## config.mk

```make
export PLATFORM = asap7
export DESIGN_NAME = alu_branch_pipe
export DESIGN_NICKNAME = d
export VERILOG_FILES = /design/src/rtl/alu_branch_pipe.sv
export SDC_FILE = /design/constraint.sdc
export NUM_CORES = 1
export LEC_CHECK = 0
export BUFFER_PORTS_ARGS = -buffer_cell BUFx4_ASAP7_75t_R
export CAP_MARGIN = 0
export CORE_ASPECT_RATIO = 0.5
export CORE_MARGIN = 3
export CORE_UTILIZATION = 46
export CORNER = BC
export DETAILED_ROUTE_END_ITERATION = 8
export PLACE_DENSITY_LB_ADDON = 0.25
export SETUP_SLACK_MARGIN = 10.0
export SLEW_MARGIN = 5
export SYNTH_ARGS = -nofsm -noshare
export SYNTH_HDL_FRONTEND = slang
export SYNTH_SLANG_ARGS = --single-unit
```

## constraint.sdc

```tcl
# times in ps, capacitances in fF
create_clock -name clk -period 690 [get_ports clk]
set_input_delay 0 -clock clk [delete_from_list [all_inputs] [get_ports clk]]
set_output_delay 0 -clock clk [all_outputs]
set_load 1 [all_outputs]
```

## src/rtl/alu_branch_pipe.sv

```systemverilog
// Two-stage ALU/branch-compare pipeline with valid/ready handshakes, flush and a sticky illegal-op flag.
// Optional build macro ALU_BRANCH_PERF_CNT_EN adds a saturating taken-branch counter (taken_cnt).
module alu_branch_pipe #(
  parameter int WIDTH = 16
) (
  input  logic             clk,
  input  logic             rst,
  input  logic             in_valid,
  output logic             in_ready,
  input  logic [2:0]       in_op,
  input  logic [WIDTH-1:0] in_a,
  input  logic [WIDTH-1:0] in_b,
  input  logic             in_sign,
  input  logic             in_flush,
  output logic             out_valid,
  input  logic             out_ready,
  output logic [WIDTH-1:0] out_result,
  output logic             out_ofl,
  output logic             out_zero,
  output logic             out_branch,
  output logic             out_err,
  output logic             err_sticky,
  input  logic             err_clr
`ifdef ALU_BRANCH_PERF_CNT_EN
  ,
  output logic [15:0]      taken_cnt
`endif
);

  typedef enum logic [2:0] {
    OP_ADD = 3'b000,
    OP_SUB = 3'b001,
    OP_BEQ = 3'b010,
    OP_BNE = 3'b011,
    OP_BLT = 3'b100,
    OP_BGE = 3'b101,
    OP_JMP = 3'b110,
    OP_ILL = 3'b111
  } op_e;

  // Stage 1: decoded operation and operands
  logic             s1_valid_q, s1_valid_d;
  op_e              s1_op_q, s1_op_d;
  logic [WIDTH-1:0] s1_a_q, s1_a_d;
  logic [WIDTH-1:0] s1_b_q, s1_b_d;
  logic             s1_sign_q, s1_sign_d;

  // Stage 2: registered result and flags (held at zero while invalid)
  logic             s2_valid_q, s2_valid_d;
  logic [WIDTH-1:0] s2_result_q, s2_result_d;
  logic             s2_ofl_q, s2_ofl_d;
  logic             s2_zero_q, s2_zero_d;
  logic             s2_branch_q, s2_branch_d;
  logic             s2_err_q, s2_err_d;

  logic             err_sticky_q, err_sticky_d;

  logic             s2_adv;
  logic             s1_adv;
  logic             accept;

  // Execute-stage combinational results computed from S1
  logic [WIDTH:0]   add_full;
  logic [WIDTH:0]   sub_full;
  logic [WIDTH-1:0] exe_result;
  logic             exe_ofl;
  logic             exe_branch;
  logic             exe_err;
  logic             lt;
  logic             add_sovf;
  logic             sub_sovf;

  assign s2_adv   = !s2_valid_q || out_ready;
  assign s1_adv   = s2_adv || !s1_valid_q;
  assign in_ready = s1_adv && !in_flush && !rst;
  assign accept   = in_valid && in_ready;

  assign add_full = {1'b0, s1_a_q} + {1'b0, s1_b_q};
  assign sub_full = {1'b0, s1_a_q} + {1'b0, ~s1_b_q} + {{WIDTH{1'b0}}, 1'b1};

  // Signed overflow: result sign differs from A when operand signs make overflow possible
  assign add_sovf = (s1_a_q[WIDTH-1] == s1_b_q[WIDTH-1]) &&
                    (add_full[WIDTH-1] != s1_a_q[WIDTH-1]);
  assign sub_sovf = (s1_a_q[WIDTH-1] != s1_b_q[WIDTH-1]) &&
                    (sub_full[WIDTH-1] != s1_a_q[WIDTH-1]);

  assign lt = s1_sign_q ? ($signed(s1_a_q) < $signed(s1_b_q)) : (s1_a_q < s1_b_q);

  always_comb begin
    exe_result = '0;
    exe_ofl    = 1'b0;
    exe_branch = 1'b0;
    exe_err    = 1'b0;
    unique case (s1_op_q)
      OP_ADD: begin
        exe_result = add_full[WIDTH-1:0];
        exe_ofl    = s1_sign_q ? add_sovf : add_full[WIDTH];
      end
      OP_SUB: begin
        exe_result = sub_full[WIDTH-1:0];
        // Unsigned: missing carry-out of A+~B+1 means A<B (borrow)
        exe_ofl    = s1_sign_q ? sub_sovf : !sub_full[WIDTH];
      end
      OP_BEQ: exe_branch = (s1_a_q == s1_b_q);
      OP_BNE: exe_branch = (s1_a_q != s1_b_q);
      OP_BLT: exe_branch = lt;
      OP_BGE: exe_branch = !lt;
      OP_JMP: begin
        exe_result = add_full[WIDTH-1:0];
        exe_branch = 1'b1;
      end
      OP_ILL: exe_err = 1'b1;
      default: exe_err = 1'b1;
    endcase
    if (s1_op_q inside {OP_BEQ, OP_BNE, OP_BLT, OP_BGE}) begin
      exe_result = {{(WIDTH-1){1'b0}}, exe_branch};
    end
  end

  always_comb begin
    s1_valid_d = s1_valid_q;
    s1_op_d    = s1_op_q;
    s1_a_d     = s1_a_q;
    s1_b_d     = s1_b_q;
    s1_sign_d  = s1_sign_q;
    if (in_flush) begin
      s1_valid_d = 1'b0;
    end else if (s1_adv) begin
      s1_valid_d = accept;
      if (accept) begin
        s1_op_d   = op_e'(in_op);
        s1_a_d    = in_a;
        s1_b_d    = in_b;
        s1_sign_d = in_sign;
      end
    end
  end

  always_comb begin
    s2_valid_d  = s2_valid_q;
    s2_result_d = s2_result_q;
    s2_ofl_d    = s2_ofl_q;
    s2_zero_d   = s2_zero_q;
    s2_branch_d = s2_branch_q;
    s2_err_d    = s2_err_q;
    if (in_flush || (s2_adv && !s1_valid_q)) begin
      s2_valid_d  = 1'b0;
      s2_result_d = '0;
      s2_ofl_d    = 1'b0;
      s2_zero_d   = 1'b0;
      s2_branch_d = 1'b0;
      s2_err_d    = 1'b0;
    end else if (s2_adv) begin
      s2_valid_d  = 1'b1;
      s2_result_d = exe_result;
      s2_ofl_d    = exe_ofl;
      s2_zero_d   = (exe_result == '0);
      s2_branch_d = exe_branch;
      s2_err_d    = exe_err;
    end
  end

  // Setting beats clearing when both happen in the same cycle
  always_comb begin
    err_sticky_d = err_sticky_q;
    if (err_clr) begin
      err_sticky_d = 1'b0;
    end
    if (!in_flush && s2_adv && s1_valid_q && exe_err) begin
      err_sticky_d = 1'b1;
    end
  end

  always_ff @(posedge clk) begin
    if (rst) begin
      s1_valid_q   <= 1'b0;
      s1_op_q      <= OP_ADD;
      s1_a_q       <= '0;
      s1_b_q       <= '0;
      s1_sign_q    <= 1'b0;
      s2_valid_q   <= 1'b0;
      s2_result_q  <= '0;
      s2_ofl_q     <= 1'b0;
      s2_zero_q    <= 1'b0;
      s2_branch_q  <= 1'b0;
      s2_err_q     <= 1'b0;
      err_sticky_q <= 1'b0;
    end else begin
      s1_valid_q   <= s1_valid_d;
      s1_op_q      <= s1_op_d;
      s1_a_q       <= s1_a_d;
      s1_b_q       <= s1_b_d;
      s1_sign_q    <= s1_sign_d;
      s2_valid_q   <= s2_valid_d;
      s2_result_q  <= s2_result_d;
      s2_ofl_q     <= s2_ofl_d;
      s2_zero_q    <= s2_zero_d;
      s2_branch_q  <= s2_branch_d;
      s2_err_q     <= s2_err_d;
      err_sticky_q <= err_sticky_d;
    end
  end

  assign out_valid  = s2_valid_q;
  assign out_result = s2_result_q;
  assign out_ofl    = s2_ofl_q;
  assign out_zero   = s2_zero_q;
  assign out_branch = s2_branch_q;
  assign out_err    = s2_err_q;
  assign err_sticky = err_sticky_q;

`ifdef ALU_BRANCH_PERF_CNT_EN
  logic [15:0] taken_cnt_q, taken_cnt_d;

  // Counts on the handshake itself, so a stalled result is counted exactly once
  always_comb begin
    taken_cnt_d = taken_cnt_q;
    if (s2_valid_q && out_ready && s2_branch_q && (taken_cnt_q != 16'hFFFF)) begin
      taken_cnt_d = taken_cnt_q + 16'd1;
    end
  end

  always_ff @(posedge clk) begin
    if (rst) begin
      taken_cnt_q <= '0;
    end else begin
      taken_cnt_q <= taken_cnt_d;
    end
  end

  assign taken_cnt = taken_cnt_q;
`endif

endmodule

```

==> impl_metrics.yaml, run 1 <==
logic_synthesis:
  synthTopCellsByArea: "DFFHQNx1 (25%), OA211x2 (9.1%), AO21x1 (7.8%)"
  synthCells: 552
  ys_ff_latch: 59
  syn-cell-area_sq_um: 68.1
  synth-xor-area-share_pct: 7.60
  ys_warn_count: 1
  async_flop_share_pct: 0
  yosysTopAreaCell: "DFFHQNx1"
  synth-simple-area-share_pct: 18.6
  yosysUniqueCellTypes: 50
  yosysTopAreaCellShare_pct: 25.2
  ys.flop_type: "DFFHQNx1"
  seq_area_frac_synth_pct: 25.2
  synthAdderAreaFrac_pct: 4.34
  synth-compound-area-share_pct: 34.3
  synth_comb_area_leader: "compound AO/OA/AOI/OAI gates"
  syn_area_per_cell_sq_um: 0.123
  synth_fp_nets: 595
critical_path:
  arrival_ps: 444
  crit_buf_inv: 1
  cp-start-kind: "flop"
  crit_type: "reg2reg"
  slowest_stage: "NAND2x1"
  crit_required_ps: 730
  crit_top_cell: "NOR2x1"
  worstSetupEndpointType: "flop"
  worstPathCellList: "OR2x2, NOR2x1, NOR2x1, NAND2x1, OA211x2, BUFx2"
  worstPathMaxFanout: 38
  critical_path.top_delay_family: "simple AND/OR/NAND/NOR gates"
  slowest_delay_ps: 135
placed_design:
  preCtsSetupSlack_ps: 308
  port_buffers: 64
  gp_congestion: 0.565
  hpwl_um: 1200
timing:
  finalSetupViolations: 0
  fmax_ghz: 2.47
  rsz0062_at_grt: "false"
  setup_tns_ps: 0
  hold_viol_final: 0
  period_needed_ps: 405
  layout_setup_ws_ps: 285
  tightest_slew_ps: 207
  max_slew_margin_pct: 35.3
  holdWs_ps: 1.30
  drv_slew: 0
  finClkSkew_ps: 3.09
  timing.final.crit_share_pct: 58.7
die:
  core_sq_um: 139
  rows: 30
  io_pins: 65
  die_w_um: 23.2
  die_h_um: 14.6
  dieArea_sq_um: 339
  start_util_pct: 49.0
drt:
  wire_per_inst_um: 2.12
  drc: 0
  vias: 5568
  wl_m3_um: 629
  drt_iter0_drc: 129
  via_per_inst: 7.35
  m4_length_um: 197
  first_pass_iters: 4
  wl_m2_um: 698
  ant_nets: 0
  routed_wl_um: 1600
global_routing:
  grt_max_degree: 39
  grt_pass1_vias: 4868
  track_usage_pct: 5.60
  overflow: 0
  grt_pass1_wl_um: 2490
clock_network:
  cts_root_buf: "BUFx4"
  cts_resized: 0
  cts_tree: "done"
  cts.path.max_buffers: 2
  insertion_delay_ps: 47
  ctsHoldBuffers: 99
  cts_inserted_buffers: 9
  post-cts-setup-buffers: 0
  clk_pin_slew_worst_paths_ps: 17
  cts.sinks: 59
  htree_levels: 3
pwr:
  power_density_nw_per_um2: 4950
  power_leakage_uw: 0.0564
  p_seq_share_pct: 35.2
  power_switching_uw: 124
  switching_share_pct: 30.3
  intPower_uw: 285
  combPwrFrac_pct: 32.7
  irDropWorstVdd_uv: 1160
  power.share.clock_pct: 32.1
hold_path:
  worstHoldPathType: "in2reg"
finish:
  fin_nets: 736
  drive_gt1_share_pct: 53.7
  areaGrowthSynthToFinish_pct: 21.3
  antenna_cells: 0
  fill_cells: 772
  final_core_util_pct: 59.4
job:
  maxCapViolations: 0
outcome:
  outcome: "finished clean"
[registers in the layout, summed over array words and instances, names as in the netlist]
name        cells
out_valid       1
s1_op_q         3
s1_sign_q       1
s1_b_q         16
s1_a_q         16
out_err         1
out_ofl         1
s1_valid_q      1
err_sticky      1
out_result     16
out_zero        1
out_branch      1
[worst reg2reg max path: stages (launching register included)]
cell and delay (ps):
DFFHQNx1 49, OR2x2 41, NOR2x1 22, NOR2x1 74
NAND2x1 149, OA211x2 49, BUFx2 14
[cell usage in the layout, fill, tap and decap left out, types with 15 or more instances in the layout]
cell type,instances
AO21x1,61
BUFx2,108
MAJx2,21
OA211x2,53
INVx1,62
BUFx4,73
NOR2x1,15
DFFHQNx1,59
XNOR2x2,22
AND2x2,30
NAND2x1,35
[routing by layer]
| metal | GRT usage (%) | vias to the layer above | share of wire [%] |
|---|---|---|---|
| M5 | 1.94 | 0 | 4.9 |
| M7 | 0 | - | 0 |
| M6 | 0 | 0 | 0 |
| M4 | 2.43 | 47 | 12 |
| M1 | - | 2240 | - |
| M3 | 8.89 | 299 | 39 |
| M2 | 14.2 | 2982 | 44 |
[stage by stage]
stage	instances	total power, uW	area [sq um]
after global placement	634	268	72.6
after global routing	758	420	82.6
final	758	409	82.6
after detailed placement	634	269	72.6
after CTS	749	408	82.0
after floorplan	552	254	68.1
[synthesized netlist by cell type (2+ instances only)]
library cell,n
MAJx2,21
OAI21x1,4
NOR2x1,15
AO31x2,3
AND3x1,9
NAND3x1,3
DFFHQNx1,59
AO21x1,61
BUFx6f,7
OR2x2,11
NAND2x1,35
BUFx3,5
OR3x2,4
OA21x2,13
OR3x1,12
AOI21x1,10
AO221x1,7
OA22x2,8
AND4x1,3
AO32x1,4
OAI22x1,3
AO211x2,3
NOR3x1,3
XNOR2x2,22
AOI221x1,3
OA211x2,53
BUFx4f,3
BUFx4,2
BUFx2,24
AND5x1,4
AO21x2,2
AOI211x1,5
OR4x1,4
XNOR2x1,3
OA222x2,2
XOR2x2,7
AO22x1,8
AND2x2,30
INVx2,2
INVx1,62
AOI22x1,4
[worst paths after layout]
check                                              from                 endpoint  depth (start not counted)  slack [ps]
worst min register to register  out_branch$_SDFFE_PP0P_  out_branch$_SDFFE_PP0P_                          1          41
worst max-delay path             out_valid$_SDFFE_PP0P_  s1_a_q[12]$_SDFFE_PP0P_                          6         285
worst max register to register   out_valid$_SDFFE_PP0P_  s1_a_q[12]$_SDFFE_PP0P_                          6         285
worst min-delay path                           in_a[15]  s1_a_q[15]$_SDFFE_PP0P_                          4           1
[logic make-up after synthesis]
logic type                 Yosys count
buffers and inverters              106
DFF                                 59
adders and majority gates           22
xor gates and xnor gates            32
and+or+nand+nor                    136
AOI/OAI and AO/OA                  197
[power by group through the flow]
stage / clock (uW) / combinational [uW] / sequential [uW]
floorplan: 0 / 110 / 144
detailed placement: 0 / 120 / 149
global route: 136 / 139 / 144
global placement: 0 / 120 / 149
CTS: 132 / 132 / 144
finish: 131 / 134 / 144
[cell type report]
class | instances | area [sq um] | area share (%)
inverters | 64 | 2.83 | 3.42
clock buffers | 13 | 1.94 | 2.35
clock inverters | 3 | 0.277 | 0.335
flip-flops and latches | 59 | 17.2 | 20.8
multi-input cells | 387 | 44.2 | 53.5
repair buffers | 172 | 14.4 | 17.4
well taps | 60 | 1.75 | 2.12
No activity file was read; power rests on OpenSTA's default activity.
==> inputs of run 2 (changes only) <==
--- a/config.mk
+++ b/config.mk
@@ -5,6 +5,7 @@
 export SDC_FILE = /design/constraint.sdc
 export NUM_CORES = 1
 export LEC_CHECK = 0
+export ABC_AREA = 1
 export BUFFER_PORTS_ARGS = -buffer_cell BUFx4_ASAP7_75t_R
 export CAP_MARGIN = 0
 export CORE_ASPECT_RATIO = 0.5
==> constraint.sdc (replaced) <==
# times in ps, capacitances in fF
create_clock -name clk -period 376 [get_ports clk]
set_input_delay 0 -clock clk [delete_from_list [all_inputs] [get_ports clk]]
set_output_delay 0 -clock clk [all_outputs]
set_load 1 [all_outputs]
==> run 2 against run 1 <==
Effect of this change:
- die area increased by 2.8%
- critical path type unchanged
- via count is 2.6% lower
- clock skew down 0.32 ps
- largest power group is now clock
- highest routed layer unchanged
==> impl_metrics.yaml, run 2 <==
die:
  start_util_pct: 48.5
  dieArea_sq_um: 349
  io_pins: 65
  rows: 31
  core_sq_um: 146
  die_h_um: 14.8
  die_w_um: 23.6
critical_path:
  cp-start-kind: "flop"
  slowest_delay_ps: 51
  worstPathCellList: "INVx2, FAx1, INVx1, NAND2x2, NOR2x1, OAI21x1, OAI21x1, XOR2x2, AOI21x1, NAND2x1, NOR2x1, NAND2x1, NOR3x1, NAND3x1, AOI21x1"
  worstSetupEndpointType: "flop"
  crit_required_ps: 420
  slowest_stage: "DFFHQNx1"
  worstPathMaxFanout: 5
  reg2reg_depth: 15
  crit_type: "reg2reg"
  arrival_ps: 327
drt:
  ant_nets: 0
  vias: 5421
  drt_iter0_drc: 81
  wl_m3_um: 563
  routed_wl_um: 1510
  wire_per_inst_um: 1.85
  via_per_inst: 6.62
  top_layer_used: "M5"
  drc: 0
  first_pass_iters: 4
  m4_length_um: 156
  wl_m2_um: 722
clock_network:
  insertion_delay_ps: 47
  cts_resized: 0
  post-cts-setup-buffers: 0
  htree_levels: 3
  cts.path.max_buffers: 2
  cts.sinks: 59
  cts_inserted_buffers: 9
  cts_tree: "done"
  clk_pin_slew_worst_paths_ps: 17
  cts_root_buf: "BUFx4"
global_routing:
  track_usage_pct: 5.34
  overflow: 0
  grt_max_degree: 73
  grt_pass1_vias: 4832
  grt_pass1_wl_um: 2390
timing:
  drv_slew: 0
  layout_setup_ws_ps: 93.0
  rsz0062_at_grt: "false"
  hold_viol_final: 0
  period_needed_ps: 283
  finClkSkew_ps: 2.77
  timing.final.crit_share_pct: 75.3
  max_slew_margin_pct: 43.2
  finalSetupViolations: 0
  setup_tns_ps: 0
  tightest_slew_ps: 182
  fmax_ghz: 3.53
hold_path:
  holdPathStages: 5
  worstHoldPathType: "in2reg"
placed_design:
  gp_congestion: 0.551
  port_buffers: 64
  preCtsSetupSlack_ps: 87.6
  hpwl_um: 1230
job:
  maxCapViolations: 0
logic_synthesis:
  yosys.cell_count.top_type: "INVx1"
  synth_common_cells: "INVx1 (103), NOR2x1 (79), NAND2x1 (72), DFFHQNx1 (59), AOI21x1 (57)"
  synth_fp_nets: 678
  async_flop_share_pct: 0
  ys.flop_type: "DFFHQNx1"
  synthCells: 635
  syn-cell-area_sq_um: 71.0
  syn_area_per_cell_sq_um: 0.112
  ys_warn_count: 1
  yosysTopAreaCell: "DFFHQNx1"
  yosysUniqueCellTypes: 29
  yosysTopAreaCellShare_pct: 24.2
  ys_ff_latch: 59
  seq_area_frac_synth_pct: 24.2
  synthTopCellsByArea: "DFFHQNx1 (24%), NOR2x1 (9.7%), AOI21x1 (9.4%)"
pwr:
  irDropWorstVdd_uv: 2350
  power_density_nw_per_um2: 9280
  power_leakage_uw: 0.0584
  power.total_uw: 786
finish:
  areaGrowthSynthToFinish_pct: 19.2
  antenna_cells: 0
  fill_cells: 820
  final_cell_mix: "INVx1 (103), NOR2x1 (79), BUFx4 (73)"
  drive_gt1_share_pct: 37.5
  fin_nets: 795
  layout_commonest_cell: "INVx1"
outcome:
  outcome: "finished clean"
-- run 2: what timing repair did --
item / in CTS / in global routing
endpoints found under the hold margin: 41 / 1
endpoints found under the setup margin: 0 / 0
hold buffers: 61 / 1
-- run 2: metrics by stage --
step           hold slack, ps  instance area, sq um  cells  util [%]
2_1_floorplan            5.12                  71.0    635         -
3_3_place_gp             23.4                  77.6    741      53.0
3_5_place_dp             23.4                  77.6    741      53.0
4_1_cts                 0.253                  84.6    818      57.8
5_1_grt                0.0948                  84.7    819      57.8
6_report                 2.06                  84.7    819      57.8
-- run 2: metal layers --
layer	global-route usage, %	vias to the layer above
M1	-	2245
M2	13.8	2886
M3	8.31	240
M4	2.07	50
M5	1.89	0
M6	0	0
M7	0	-
-- run 2: area by class of cell --
type | instances | area, sq um | share of cell area (%)
well taps | 62 | 1.81 | 2.14
clock buffers | 16 | 2.60 | 3.07
flip-flops and latches | 59 | 17.2 | 20.3
repair buffers | 130 | 11.5 | 13.5
inverters | 113 | 5.19 | 6.13
multi-input cells | 439 | 46.4 | 54.8
-- run 2: critical path: cells and delay by family, from the launching register on --
kind | cells | cell delay, ps
compound gates | 4 | 42
xor+xnor | 1 | 26
fa+ha+maj | 1 | 27
buf+inv | 2 | 43
flops | 1 | 51
simple gates | 7 | 89
-- run 2: kinds of logic after synthesis --
| family | after synthesis | synth area share [%] |
|---|---|---|
| and+or+nand+nor | 212 | 27.7 |
| xor gates and xnor gates | 31 | 7.00 |
| buffers and inverters | 137 | 10.4 |
| DFF | 59 | 24.2 |
| adders and majority gates | 3 | 0.657 |
| AOI/OAI and AO/OA | 193 | 30.0 |
-- run 2: path summary, 6_finish.rpt --
check                    startpoint                       to  slack [ps]
max          s1_b_q[1]$_SDFFE_PP0P_    out_zero$_SDFFE_PP0P_          93
max reg2reg  s1_b_q[1]$_SDFFE_PP0P_    out_zero$_SDFFE_PP0P_          93
min reg2reg    out_ofl$_SDFFE_PP0P_     out_ofl$_SDFFE_PP0P_          43
min                        in_b[13]  s1_b_q[13]$_SDFFE_PP0P_           2
-- run 2: report_power, final --
| group | internal (uW) | switching, uW |
|---|---|---|
| sequential | 246 | 11.3 |
| clock | 184 | 93.9 |
| combinational | 113 | 137 |
| total | 544 | 242 |
